**config.mk**
```make
export PLATFORM = ihp-sg13g2
export DESIGN_NAME = dbus_initiator
export DESIGN_NICKNAME = d
export VERILOG_FILES = /design/src/rtl/dbus_initiator.sv
export SDC_FILE = /design/constraint.sdc
export NUM_CORES = 1
export LEC_CHECK = 0
export ABC_AREA = 1
export BUFFER_PORTS_ARGS = -buffer_cell sg13g2_buf_2
export CAP_MARGIN = 20
export CORE_UTILIZATION = 40
export DETAILED_ROUTE_END_ITERATION = 12
export MAX_ROUTING_LAYER = Metal4
export PLACE_DENSITY = 0.75
export RECOVER_POWER = 100
export SYNTH_ARGS = -nofsm -noshare
export SYNTH_HDL_FRONTEND = slang
export SYNTH_SLANG_ARGS = --single-unit
export TNS_END_PERCENT = 1
```
**constraint.sdc**
```tcl
create_clock -name clk -period 4.15 [get_ports clk]
set_clock_uncertainty 0.05 [all_clocks]
set_input_delay 0.83 -clock clk [delete_from_list [all_inputs] [get_ports clk]]
set_output_delay 0.83 -clock clk [all_outputs]
set_load 0.05 [all_outputs]
```
**src/rtl/dbus_initiator.sv**
```systemverilog
// Data-bus initiator: turns one core command into one or two 32-bit req/ack
// word phases on the peripheral bus, with a per-phase ack timeout.
package dbus_pkg;
    typedef struct packed {
        logic        req;
        logic [31:0] addr;
        logic [31:0] w_data;
        logic        w_en;
    } type_dbus2peri_s;

    typedef struct packed {
        logic        ack;
        logic [31:0] r_data;
    } type_peri2dbus_s;
endpackage

module dbus_initiator
    import dbus_pkg::*;
#(
    parameter int unsigned TIMEOUT_CYCLES = 255
) (
    input  logic            clk,
    input  logic            rst_n,
    input  logic            cmd_valid_i,
    output logic            cmd_ready_o,
    input  logic [31:0]     cmd_addr_i,
    input  logic            cmd_wen_i,
    input  logic            cmd_dword_i,
    input  logic [63:0]     cmd_wdata_i,
    output logic            rsp_valid_o,
    output logic [63:0]     rsp_rdata_o,
    output logic            rsp_err_o,
    output type_dbus2peri_s dbus2peri_o,
    input  type_peri2dbus_s peri2dbus_i,
    output logic [2:0]      dbg_state
);

    typedef enum logic [2:0] {
        IDLE   = 3'd0,
        REQ_LO = 3'd1,
        GAP    = 3'd2,
        REQ_HI = 3'd3,
        RESP   = 3'd4
    } state_e;

    // Abort fires in the cycle the counter would reach TIMEOUT_CYCLES.
    localparam logic [7:0] TO_LAST = 8'(TIMEOUT_CYCLES - 1);

    state_e          state;
    state_e          state_next;
    logic [7:0]      wait_cnt;
    type_dbus2peri_s bus_q;
    logic            dword_q;
    logic [31:0]     wdata_hi_q;
    logic [63:0]     rdata_q;
    logic            err_q;

    logic            accept;
    logic            in_phase;
    logic            ack_ok;
    logic            abort;

    // Handshake: a command transfers on a clk edge where cmd_valid_i && cmd_ready_o;
    // ready is high only in IDLE and never depends on valid. The response is a
    // single-cycle rsp_valid_o pulse with no ready, so the consumer must take it.
    always_ff @(posedge clk) begin
        if (!rst_n) begin
            state <= IDLE;
        end else begin
            state <= state_next;
        end
    end

    always_comb begin
        state_next = state;
        case (state)
            IDLE:    if (accept) state_next = REQ_LO;
            REQ_LO: begin
                if (ack_ok)     state_next = dword_q ? GAP : RESP;
                else if (abort) state_next = RESP;
            end
            GAP:     state_next = REQ_HI;
            REQ_HI:  if (ack_ok || abort) state_next = RESP;
            RESP:    state_next = IDLE;
            default: state_next = IDLE;
        endcase
    end

    // Ack in the first cycle of a phase (wait_cnt == 0) is not trusted.
    always_comb begin
        cmd_ready_o = (state == IDLE) && rst_n;
        rsp_valid_o = (state == RESP);
        accept      = cmd_valid_i && cmd_ready_o;
        in_phase    = (state == REQ_LO) || (state == REQ_HI);
        ack_ok      = in_phase && peri2dbus_i.ack && (wait_cnt != 8'd0);
        abort       = in_phase && !ack_ok && (wait_cnt == TO_LAST);
    end

    always_ff @(posedge clk) begin
        if (!rst_n) begin
            wait_cnt <= 8'd0;
        end else if (accept || state == GAP) begin
            wait_cnt <= 8'd0;
        end else if (in_phase && !ack_ok) begin
            wait_cnt <= wait_cnt + 8'd1;
        end
    end

    always_ff @(posedge clk) begin
        if (!rst_n) begin
            bus_q      <= '0;
            dword_q    <= 1'b0;
            wdata_hi_q <= '0;
            rdata_q    <= '0;
            err_q      <= 1'b0;
        end else begin
            case (state)
                IDLE: begin
                    if (accept) begin
                        bus_q.req    <= 1'b1;
                        bus_q.addr   <= cmd_addr_i & 32'hFFFF_FFFC;
                        bus_q.w_data <= cmd_wdata_i[31:0];
                        bus_q.w_en   <= cmd_wen_i;
                        dword_q      <= cmd_dword_i;
                        wdata_hi_q   <= cmd_wdata_i[63:32];
                        rdata_q      <= '0;
                        err_q        <= 1'b0;
                    end
                end
                REQ_LO: begin
                    if (ack_ok) begin
                        bus_q.req <= 1'b0;
                        if (!bus_q.w_en) rdata_q[31:0] <= peri2dbus_i.r_data;
                    end else if (abort) begin
                        bus_q.req <= 1'b0;
                        rdata_q   <= '0;
                        err_q     <= 1'b1;
                    end
                end
                GAP: begin
                    // High word address wraps naturally in 32 bits.
                    bus_q.req    <= 1'b1;
                    bus_q.addr   <= bus_q.addr + 32'd4;
                    bus_q.w_data <= wdata_hi_q;
                end
                REQ_HI: begin
                    if (ack_ok) begin
                        bus_q.req <= 1'b0;
                        if (!bus_q.w_en) rdata_q[63:32] <= peri2dbus_i.r_data;
                    end else if (abort) begin
                        bus_q.req <= 1'b0;
                        rdata_q   <= '0;
                        err_q     <= 1'b1;
                    end
                end
                default: ;
            endcase
        end
    end

    assign dbus2peri_o = bus_q;
    assign rsp_rdata_o = rdata_q;
    assign rsp_err_o   = err_q;
    assign dbg_state   = state;

endmodule

```
Yosys cells after proc, flatten, opt, wreduce, memory -nomap -nowiden
Index checks and enable logic that the tools add are counted.

storage, ports and cells
  bits of input ports = 134
  bits in registers = 175
  output and inout bits = 136

operators by class
  equal/unequal tests = 15
  muxes and demuxes = 23
  add/sub/neg operators = 2
  reduce and logical (&&, ||, !) cells = 25
  bitwise logic cells = 1

operators with widths
  kind                                           number
  one-hot mux 64 bit (3 select lines)            1
  2-to-1 mux 32 bit                              5
  2-to-1 mux 64 bit                              2
  one-hot mux 64 bit (2 select lines)            1
  2-to-1 mux 66 bit                              1
  adder 32 x 3 -> 32 bit, second input constant  1
  2-to-1 mux 3 bit                               5
  one-hot mux 3 bit (4 select lines)             1
  AND reduction 4 bit                            3
  inequality test 2 bit, second input constant   5
  inequality test 3 bit, second input constant   3
  adder 8 x 1 -> 8 bit, second input constant    1
  == test 8 bit, second input constant           1
  nonzero test 8 bit                             1
  == test 3 x 2 -> 1 bit, second input constant  2
  logical AND 1 bit                              6
  AND reduction 3 bit                            2
  nonzero test 3 bit                             2
  2-to-1 mux 1 bit                               5
  AND reduction 2 bit                            2
  nonzero test 2 bit                             2
  OR reduction 2 bit                             2
  == test 3 x 1 -> 1 bit, second input constant  1
  == test 3 bit, second input constant           1
  8 further kinds                                10

Longest topological paths before layout
Gate-level depths: netlist of the first run.

  word-level depth = 10
  gate-level depth with buffers = 14
  gate-level depth less buffers = 14

Least setup slack after synthesis of the first run
Ideal clock, no wire load.

  path kind = input to register
  start point = input port rst_n
  end point = register rdata_q[0] (netlist: rsp_rdata_o[0])
  buffers on the path = 4
  slack = 1.883 ns
  stages on the path = 13
  arrival = 2.094 ns
  data required time = 3.976 ns
  path through = buf_1 nand2_1 inv_1 nand2_1 buf_1 inv_1 nor2_1 inv_1 nand4_1 buf_1 buf_1 a22oi_1 nor2_1

on the way
  word-level cells in the longest chain between the ends = 4

ends and longest elaborated chain
  element                          RTL line  RTL
  from (decl)                      23        input logic rst_n,
  logical AND 1 bit                91        cmd_ready_o = (state == IDLE) && rst_n;
  via cmd_ready_o                  25        output logic cmd_ready_o,
  logical AND 1 bit                93        accept = cmd_valid_i && cmd_ready_o;
  inequality test 2 bit (no line)  n/a
  AND reduction 4 bit (no line)    n/a
  to (signal assigned)             133       if (!bus_q.w_en) rdata_q[31:0] <= peri2dbus_i.r_data;
  to (decl)                        55        logic [63:0] rdata_q;

The timed path passes the listed nets, and every way through them passes these cells.
A chain may end at the register's enable or synchronous reset.

Worst setup path in the final report of the first run
  start point = register bus_q, in the netlist dbus2peri_o[36]
  end point = register bus_q, in the netlist dbus2peri_o[64]

on the way
  word-level cells in the longest chain between the ends = 2

ends and longest elaborated chain
  element                              RTL line  RTL
  from (decl)                          52        type_dbus2peri_s bus_q;
  adder 32 x 3 -> 32 bit               143       bus_q.addr <= bus_q.addr + 32'd4;
  one-hot mux 64 bit (2 select lines)  117       case (state)

No other way between the ends.

==> impl_metrics.json, run 1 <==
{
  "finalSetupViolCount": 0,
  "cpPeakStageDelay_ns": 0.28,
  "wl_per_cell_um": 25.3,
  "synth.area.top_cells": "dfrbpq_1, a22oi_1, nor2_1",
  "cts_resized": 0,
  "chipWidth_um": 223,
  "ys_types": 27,
  "violations": "fanout limit",
  "finalMaxSlewViolations": 0,
  "yosysTopAreaCell": "dfrbpq_1",
  "overflow": 0,
  "synth_most_common_cell": "dfrbpq_1",
  "yosysSeqAreaShare_pct": 60.1,
  "clockPowerShare_pct": 38.8,
  "critPathMostFrequentCell": "nor3_1",
  "hold_class": "register to register",
  "fin_nets": 1474,
  "final_util_pct": 55.3,
  "clock_sinks": 173,
  "htree_levels": 5,
  "status": "finished with violations",
  "rr_endpoint": "dbus2peri_o[64]",
  "max_freq_mhz": 372,
  "clk_root_buffer_cell": "buf_8",
  "max-slew-margin-rel_pct": 74.9,
  "vias_per_cell": 5.46,
  "p_int_w": 0.00359,
  "seqCellArea_um2": 8480,
  "clkLatencyLatePin_ns": 0.37,
  "r2r_cells": 14,
  "power.leakage_nw": 1050,
  "setup_tns_ns": 0,
  "seq_power_share_pct": 54.4,
  "rrSetupSlack_ns": 1.46,
  "r2r_start": "dbus2peri_o[36]",
  "postCtsHoldBufs": 0,
  "cts_tree": "built",
  "power_frac_comb_pct": 6.8,
  "cp_cell_sequence": "nand2_1, nor3_2, nand4_1, nor3_1, nand4_1, nor3_1, nand3_1, nor3_1, nand3_1, nor3_1, nand2_2, nand2_2, nand3_1, a21oi_2",
  "peakVddDrop_v": 0.00880,
  "hold_end": "wdata_hi_q[14]",
  "dp_hpwl_um": 27800,
  "final_hold_viol_count": 0,
  "multiInputGateArea_um2": 4670,
  "synthFlopType": "dfrbpq_1",
  "power_density_nw_per_um2": 228,
  "rsz0062_at_grt": "false",
  "yosysWarnings": 1,
  "place.gp.congestion": 0.679,
  "wl_um": 34200,
  "nWellTaps": 0,
  "num_vias": 7375,
  "timing.critical_path.buf_inv": 0,
  "syn-instance-count": 835,
  "io-pin-count": 270,
  "holdPathStages": 2,
  "ant_nets": 0,
  "critPathKind": "register to register",
  "p_sw_share_pct": 17.9,
  "nFillCells": 2010,
  "slowest_stage": "nor3_1",
  "grt_pass1_vias": 7567,
  "p_switching_w": 0.000784,
  "start_util_pct": 40.7,
  "tightest_slew_ns": 0.628,
  "grt_pass1_wl_um": 51900,
  "synth_area_um2": 14100,
  "drt_iter0_drc": 400,
  "cp-start-kind": "register",
  "worstPathArrival_ns": 2.88,
  "grt_use_total_pct": 12.4,
  "holdWs_ns": 0.243,
  "syn-mean-instance-area_um2": 16.9,
  "critical_path_required_ns": 4.34,
  "clkTransAtPathRegs_ns": 0.03,
  "min_period_ns": 2.69,
  "dr.pass1.iters": 5,
  "fp.coreArea_um2": 34700,
  "path_delay_family": "simple AND/OR/NAND/NOR gates",
  "hp-start": "wdata_hi_q[14]",
  "synth.top_cell.area_share_pct": 60.1,
  "die-area_um2": 49700,
  "drive_above_1_share_pct": 13.6,
  "numPortBuffers": 265,
  "synth_seq_cells": 173,
  "grt_start_max_net_pins": 17,
  "antenna_found_initial": 0,
  "yosys-top-cells-count": "dfrbpq_1, a22oi_1, nor2_1",
  "cts_buffers": 49,
  "num_rows": 49,
  "crit_path_end_kind": "register",
  "fin_crit_sh_pct": 64.8,
  "die_h_um": 223,
  "cts_setup_buffers": 0,
  "drv_fanout": 1,
  "drc": 0,
  "max_cap_viol_count": 0,
  "clk_path_buf_depth": 3,
  "area_growth_pct": 35.8,
  "num_antenna_cells": 0,
  "critical_path_peak_fanout": 4
}
==> worst max path at each step <==
stage / from / end / slack [ns] / cells past startpoint
CTS: rst_n / rsp_rdata_o[54] / 1.65 / 13
finish: dbus2peri_o[36] / dbus2peri_o[64] / 1.46 / 14
global route: dbus2peri_o[36] / dbus2peri_o[64] / 1.06 / 14
global placement: rst_n / rsp_rdata_o[16] / 1.28 / 13
floorplan: rst_n / rsp_rdata_o[0] / 1.88 / 13
detailed placement: rst_n / rsp_rdata_o[60] / 1.28 / 13
==> cell usage in the layout, fill, tap and decap left out, drive strengths merged <==
cell,instances
a21oi,71
inv,95
o21ai,41
tiehi,173
tielo,2
nand2b,13
and2,2
xnor2,2
nand3b,2
a21o,2
a22oi,123
nand2,65
a221oi,1
nor2,97
dfrbpq,173
buf,393
nand3,65
nor2b,6
nand4,6
nor3,16
and3,1
nor4,2
==> metrics by stage <==
stage	total power [W]	setup WS, ns	std cells	area, um2
2_1_floorplan	0.00257	1.88	1008	15400
3_3_place_gp	0.00269	1.28	1289	17900
3_5_place_dp	0.00270	1.28	1289	17900
4_1_cts	0.00441	1.65	1351	19500
5_1_grt	0.00451	1.06	1351	19200
6_report	0.00437	1.46	1351	19200
==> layout make-up <==
cell class,count,share of cell area [%]
clock inverters,13,0.369
tie cells,175,6.62
inverters,82,2.33
clock buffers,49,7.85
multi-input cells,515,24.4
flip-flops and latches,173,44.2
repair buffers,344,14.3
==> metal layers <==
layer | wire length [um] | vias to the layer above | GRT usage [%]
Metal1 | - | 3880 | -
Metal2 | 19300 | 3340 | 23.9
Metal3 | 13700 | 155 | 13.0
Metal4 | 1160 | 0 | 0.239
Metal5 | 0 | - | -
==> worst register-to-register path, stage by stage (launching register included) <==
cell and delay [ns]:
dfrbpq_1 0.21, nand2_1 0.13, nor3_2 0.11, nand4_1 0.21, nor3_1 0.21, nand4_1 0.26, nor3_1 0.24, nand3_1 0.17
nor3_1 0.18, nand3_1 0.21, nor3_1 0.28, nand2_2 0.11, nand2_2 0.04, nand3_1 0.08, a21oi_2 0.07
==> state kept, by name, indices dropped and copies added (netlist names) <==
| name | cells |
|---|---|
| wdata_hi_q | 32 |
| wait_cnt | 8 |
| dbus2peri_o | 64 |
| rsp_rdata_o | 64 |
| dword_q | 1 |
| dbg_state | 3 |
| rsp_err_o | 1 |
==> logic make-up (layout without fill, tap and decap cells) <==
group                  count (synthesis)  count (layout)  synth area share (%)
AND/OR/NAND/NOR                      275             275                  16.1
AO/OA/AOI/OAI                        238             238                  17.0
buffers and inverters                145             488                  6.52
XOR/XNOR                               2               2                 0.206
other                                  2             175                 0.103
flip-flops                           173             173                  60.1
==> power by group through the flow <==
stage | Sequential [W] | Combinational (W) | Clock [W]
after floorplan | 0.00245 | 0.000127 | 0
final | 0.00238 | 0.000299 | 0.00170
after detailed placement | 0.00240 | 0.000304 | 0
after CTS | 0.00238 | 0.000305 | 0.00172
after global placement | 0.00239 | 0.000300 | 0
after global routing | 0.00238 | 0.000329 | 0.00180
Power figures use the tool's default switching activity.
==> inputs of run 2 (changes only) <==
--- a/config.mk
+++ b/config.mk
@@ -5,13 +5,13 @@
 export SDC_FILE = /design/constraint.sdc
 export NUM_CORES = 1
 export LEC_CHECK = 0
-export ABC_AREA = 1
+export ABC_AREA = 0
 export BUFFER_PORTS_ARGS = -buffer_cell sg13g2_buf_2
 export CAP_MARGIN = 20
 export CORE_UTILIZATION = 40
 export DETAILED_ROUTE_END_ITERATION = 12
 export MAX_ROUTING_LAYER = Metal4
-export PLACE_DENSITY = 0.75
+export PLACE_DENSITY = 0.74
 export RECOVER_POWER = 100
 export SYNTH_ARGS = -nofsm -noshare
 export SYNTH_HDL_FRONTEND = slang
==> constraint.sdc (replaced) <==
create_clock -name clk -period 2.7 [get_ports clk]
set_clock_uncertainty 0.05 [all_clocks]
set_input_delay 0.54 -clock clk [delete_from_list [all_inputs] [get_ports clk]]
set_output_delay 0.54 -clock clk [all_outputs]
set_load 0.05 [all_outputs]
==> run 2 against run 1 <==
  * Setup slack lost 0.70 ns
  * Worst hold slack lost 0.0059 ns
  * Maximum frequency grew 39%
  * Synthesized cell count grew 10%
  * Die area grew 7.9%
  * Cell area grew 5.4%
  * The flow still finishes with violations (fanout limit)
  * Utilization shrank 1.7 points
  * Synthesized area grew 9.4%
==> impl_metrics.json, run 2 <==
{
  "critical_path_required_ns": 2.89,
  "hold_class": "register to register",
  "max_freq_mhz": 516,
  "grt_busiest_layer": "Metal2",
  "grt_pass1_wl_um": 57900,
  "syn-instance-count": 922,
  "dp_hpwl_um": 30500,
  "p_sw_share_pct": 18.2,
  "status": "finished with violations",
  "num_vias": 8125,
  "finalMaxSlewViolations": 0,
  "nFillCells": 2219,
  "overflow": 0,
  "max-slew-margin-rel_pct": 78.3,
  "final_cells": 1442,
  "clock_sinks": 173,
  "drv_fanout": 1,
  "dr.pass1.iters": 5,
  "critPathKind": "register to register",
  "synth.top_cell.area_share_pct": 54.9,
  "rsz0062_at_grt": "false",
  "drive_above_1_share_pct": 12.9,
  "grt_use_total_pct": 12.8,
  "critical_path_peak_fanout": 8,
  "vias_per_cell": 5.63,
  "num_rows": 51,
  "worstPathArrival_ns": 2.13,
  "yosysSeqAreaShare_pct": 54.9,
  "min_period_ns": 1.94,
  "metal3_usage_pct": 14.1,
  "grt_use_metal2_pct": 23.8,
  "power_density_nw_per_um2": 333,
  "max_cap_viol_count": 0,
  "clockPowerShare_pct": 39.3,
  "p_switching_w": 0.00123,
  "grt_start_max_net_pins": 17,
  "finalSetupViolCount": 0,
  "clkTransAtPathRegs_ns": 0.03,
  "cts_buffers": 49,
  "ys_types": 34,
  "power.leakage_nw": 1180,
  "place.gp.congestion": 0.724,
  "synth.area.top_cells": "dfrbpq_1, o21ai_1, nand3_1",
  "power_frac_comb_pct": 6.7,
  "chipWidth_um": 231,
  "layout_common_cells": "buf_1, dfrbpq_1, tiehi",
  "seq_power_share_pct": 54.0,
  "drc": 0,
  "synth_area_um2": 15400,
  "cts_setup_buffers": 0,
  "syn-mean-instance-area_um2": 16.7,
  "grt_pass1_vias": 8418,
  "start_util_pct": 40.9,
  "wl_um": 38100,
  "tightest_slew_ns": 0.544,
  "area_growth_pct": 31.0,
  "yosys-top-cells-count": "dfrbpq_1, nand2_1, o21ai_1",
  "violations": "fanout limit",
  "synth_most_common_cell": "dfrbpq_1",
  "antenna_found_initial": 0,
  "die_h_um": 231,
  "synthFlopType": "dfrbpq_1",
  "final_common_cell": "buf_1",
  "p_total_w": 0.00672,
  "cts_resized": 0,
  "cts_tree": "built",
  "ant_nets": 0,
  "setup_tns_ns": 0,
  "htree_levels": 5,
  "p_int_w": 0.00550,
  "peakVddDrop_v": 0.00706,
  "die-area_um2": 53600,
  "metal4_usage_pct": 0.284,
  "postCtsHoldBufs": 0,
  "fp.coreArea_um2": 37800,
  "crit_path_end_kind": "register",
  "synth_seq_cells": 173,
  "fin_crit_sh_pct": 71.8,
  "place_inst": 1380,
  "clk_path_buf_depth": 3,
  "yosysTopAreaCell": "dfrbpq_1",
  "fin_nets": 1565,
  "cp-start-kind": "register",
  "wl_per_cell_um": 26.4,
  "num_antenna_cells": 0,
  "drt_iter0_drc": 559,
  "io-pin-count": 270,
  "yosysWarnings": 1,
  "numPortBuffers": 265,
  "clkLatencyLatePin_ns": 0.37,
  "clk_root_buffer_cell": "buf_8",
  "final_hold_viol_count": 0,
  "nWellTaps": 0
}
## run 2: cell type report
type / instances / area [um2] / area share [%]
clock inverter: 13 / 70.8 / 0.350
multi-input combinational: 615 / 5720 / 28.3
clock buffer: 49 / 1500 / 7.44
tie: 175 / 1270 / 6.28
timing repair buffer: 367 / 2900 / 14.4
inverter: 50 / 272 / 1.35
sequential: 173 / 8480 / 41.9
## run 2: worst max-delay path, stage by stage, from the launching register on
cell	delay, ns
dfrbpq_1	0.22
nand4_1	0.21
nor4_1	0.40
a21oi_2	0.16
a22oi_1	0.38
buf_1	0.27
o21ai_1	0.11
## run 2: worst paths after layout
kind                                      from               to  slack [ns]  cells past startpoint
worst max-delay path               wait_cnt[2]  rsp_rdata_o[58]        0.76                      6
worst min-delay path            wdata_hi_q[28]   wdata_hi_q[28]        0.24                      2
worst max register to register     wait_cnt[2]  rsp_rdata_o[58]        0.76                      6
worst min register to register  wdata_hi_q[28]   wdata_hi_q[28]        0.24                      2
## run 2: power groups by stage
stage          clock network (W)  registers, W  logic (W)
2_1_floorplan                  0       0.00373   0.000250
3_3_place_gp                   0       0.00366   0.000452
3_5_place_dp                   0       0.00366   0.000457
4_1_cts                  0.00267       0.00363   0.000460
5_1_grt                  0.00280       0.00364   0.000495
6_report                 0.00264       0.00363   0.000452
## run 2: kinds of logic (layout without fill, tap and decap cells)
| logic type | count (synthesis) | count (layout) | share of synthesized area, % |
|---|---|---|---|
| buffers and inverters | 132 | 479 | 7.83 |
| AOI/OAI and AO/OA | 242 | 242 | 15.2 |
| and+or+nand+nor | 351 | 351 | 19.6 |
| xor gates and xnor gates | 11 | 11 | 1.03 |
| other | 2 | 175 | 0.0940 |
| muxes | 11 | 11 | 1.29 |
| DFF | 173 | 173 | 54.9 |
## run 2: metal layers
layer | part of all wire [%] | vias up | wire [um]
Metal5 | 0 | - | 0
Metal4 | 4.0 | 0 | 1540
Metal3 | 42 | 227 | 16100
Metal2 | 54 | 3699 | 20500
Metal1 | - | 4199 | -
## run 2: metrics by stage
step                util, %  hold WS, ns  setup slack [ns]  cell area [um2]
global route           53.5        0.246             0.575            20200
detailed placement     50.1        0.233             0.533            18900
finish                 53.5        0.237             0.762            20200
floorplan                 -        0.217              1.07            16700
CTS                    54.2        0.240             0.861            20500
global placement       50.1        0.227             0.593            18900
==> inputs of run 3 (changes only) <==
--- a/config.mk
+++ b/config.mk
@@ -11,7 +11,7 @@
 export CORE_UTILIZATION = 40
 export DETAILED_ROUTE_END_ITERATION = 12
 export MAX_ROUTING_LAYER = Metal4
-export PLACE_DENSITY = 0.74
+export PLACE_DENSITY = 0.76
 export RECOVER_POWER = 100
 export SYNTH_ARGS = -nofsm -noshare
 export SYNTH_HDL_FRONTEND = slang
==> constraint.sdc (replaced) <==
create_clock -name clk -period 1.6 [get_ports clk]
set_clock_uncertainty 0.05 [all_clocks]
set_input_delay 0.32 -clock clk [delete_from_list [all_inputs] [get_ports clk]]
set_output_delay 0.32 -clock clk [all_outputs]
set_load 0.05 [all_outputs]
==> run 3 against run 2 <==
  * The run still ends with fanout limit unresolved
  * Cell area grew 2.0%
  * Utilization up 1.1 points
  * Non-clock buffer count is 33 higher
  * Sequential power rose by 69%
  * Setup slack lost 0.70 ns
  * Worst hold slack got worse by 0.16 ns
  * Register-to-register slack got worse by 0.70 ns
==> impl_metrics.json, run 3 (synthesized netlist as in run 2, its figures left out) <==
{
  "status": "finished with violations",
  "violations": "fanout limit",
  "postCtsHoldBufs": 0,
  "min_period_ns": 1.54,
  "grt_pass1_wl_um": 58400,
  "start_util_pct": 40.9,
  "worst_slack_ns": 0.0633,
  "critPathKind": "register to register",
  "antenna_found_initial": 0,
  "final_common_cell": "buf_1",
  "chipWidth_um": 231,
  "power.leakage_nw": 1170,
  "holdWs_ns": 0.0727,
  "critical_path_peak_fanout": 8,
  "cts_tree": "built",
  "wl_um": 38400,
  "power_density_nw_per_um2": 552,
  "fin_nets": 1598,
  "wl_per_cell_um": 26.0,
  "p_total_w": 0.0114,
  "area_growth_pct": 33.6,
  "num_antenna_cells": 0,
  "die-area_um2": 53600,
  "final_hold_viol_count": 0,
  "numPortBuffers": 265,
  "clk_root_buffer_cell": "buf_8",
  "finalMaxSlewViolations": 0,
  "final_cells": 1475,
  "htree_levels": 5,
  "cts_setup_buffers": 0,
  "place_inst": 1413,
  "max_freq_mhz": 651,
  "worstPathArrival_ns": 1.73,
  "rsz0062_at_grt": "true",
  "place.gp.congestion": 0.717,
  "cts_buffers": 49,
  "clkLatencyLatePin_ns": 0.37,
  "fin_crit_sh_pct": 96.0,
  "die_h_um": 231,
  "clk_path_buf_depth": 3,
  "grt_pass1_vias": 8372,
  "overflow": 0,
  "io-pin-count": 270,
  "drc": 0,
  "drive_above_1_share_pct": 15.9,
  "critical_path_required_ns": 1.79,
  "ant_nets": 0,
  "clock_sinks": 173,
  "fp.coreArea_um2": 37800,
  "dr.pass1.iters": 5,
  "peakVddDrop_v": 0.0285,
  "max_cap_viol_count": 0,
  "pre_cts_ws_ns": 0.0308,
  "layout_common_cells": "buf_1, dfrbpq_1, tiehi",
  "nWellTaps": 0,
  "vias_per_cell": 5.55,
  "clkTransAtPathRegs_ns": 0.03,
  "crit_path_end_kind": "register",
  "dp_hpwl_um": 31200,
  "grt_start_max_net_pins": 17,
  "max-slew-margin-rel_pct": 84.4,
  "hold_class": "primary input to register",
  "drv_fanout": 1,
  "cp-start-kind": "register",
  "tightest_slew_ns": 0.392,
  "num_vias": 8179,
  "grt_use_total_pct": 12.9,
  "finalSetupViolCount": 0,
  "drt_iter0_drc": 549,
  "num_rows": 51
}
==> run 3: cell types whose count changed in the layout (fill, tap and decap cells not counted) <==
cell | before | now
buf_1 | 236 | 222
buf_2 | 131 | 170
buf_4 | 0 | 4
buf_8 | 33 | 37
nand2b_1 | 8 | 7
nand2b_2 | 0 | 1
==> run 3: repair_timing <==
| item | in CTS | in global routing |
|---|---|---|
| endpoints found under the hold margin | 0 | 0 |
| setup endpoints to repair | 0 | 6 |
| gates resized for setup | 0 | 1 |
==> run 3: per-stage QoR <==
step / cell area, um2 / TNS (ns) / util [%]
4_1_cts: 20800 / 0 / 55.2
3_3_place_gp: 19300 / 0 / 51.0
2_1_floorplan: 16700 / 0 / -
3_5_place_dp: 19300 / 0 / 51.0
6_report: 20600 / 0 / 54.6
5_1_grt: 20600 / -0.801 / 54.6
==> run 3: final cells by class <==
type	count	area [um2]
Sequential cell	173	8480
Timing Repair Buffer	400	3310
Inverter	50	272
Tie cell	175	1270
Clock inverter	13	70.8
Multi-Input combinational cell	615	5730
Clock buffer	49	1500
Fill cell	2148	17100
==> run 3: worst paths after layout <==
kind              depth (start not counted)  slack, ns            start         endpoint
setup / recovery                          7       0.06      wait_cnt[7]  rsp_rdata_o[35]
hold / removal                            3       0.07  cmd_wdata_i[45]   wdata_hi_q[13]
hold reg to reg                           2       0.24    wdata_hi_q[3]    wdata_hi_q[3]
setup reg to reg                          7       0.06      wait_cnt[7]  rsp_rdata_o[35]
==> run 3: report_power, final <==
part           internal [W]  total, W  switching (W)
clock network       0.00299   0.00445        0.00146
logic              0.000269  0.000810       0.000541
registers           0.00605   0.00612      0.0000713
==> run 3: worst max-delay path, cell delays in order (launching register included) <==
cell	delay (ns)
dfrbpq_1	0.20
nor4_1	0.23
a21o_1	0.23
a21oi_1	0.14
a22oi_1	0.18
buf_8	0.13
buf_1	0.14
o21ai_1	0.10
==> run 3: routing by layer <==
metal | routed length (um) | global-route usage, % | part of all wire (%)
Metal5 | 0 | - | 0
Metal3 | 16500 | 14.5 | 43
Metal4 | 1670 | 0.365 | 4.3
Metal2 | 20300 | 23.5 | 53
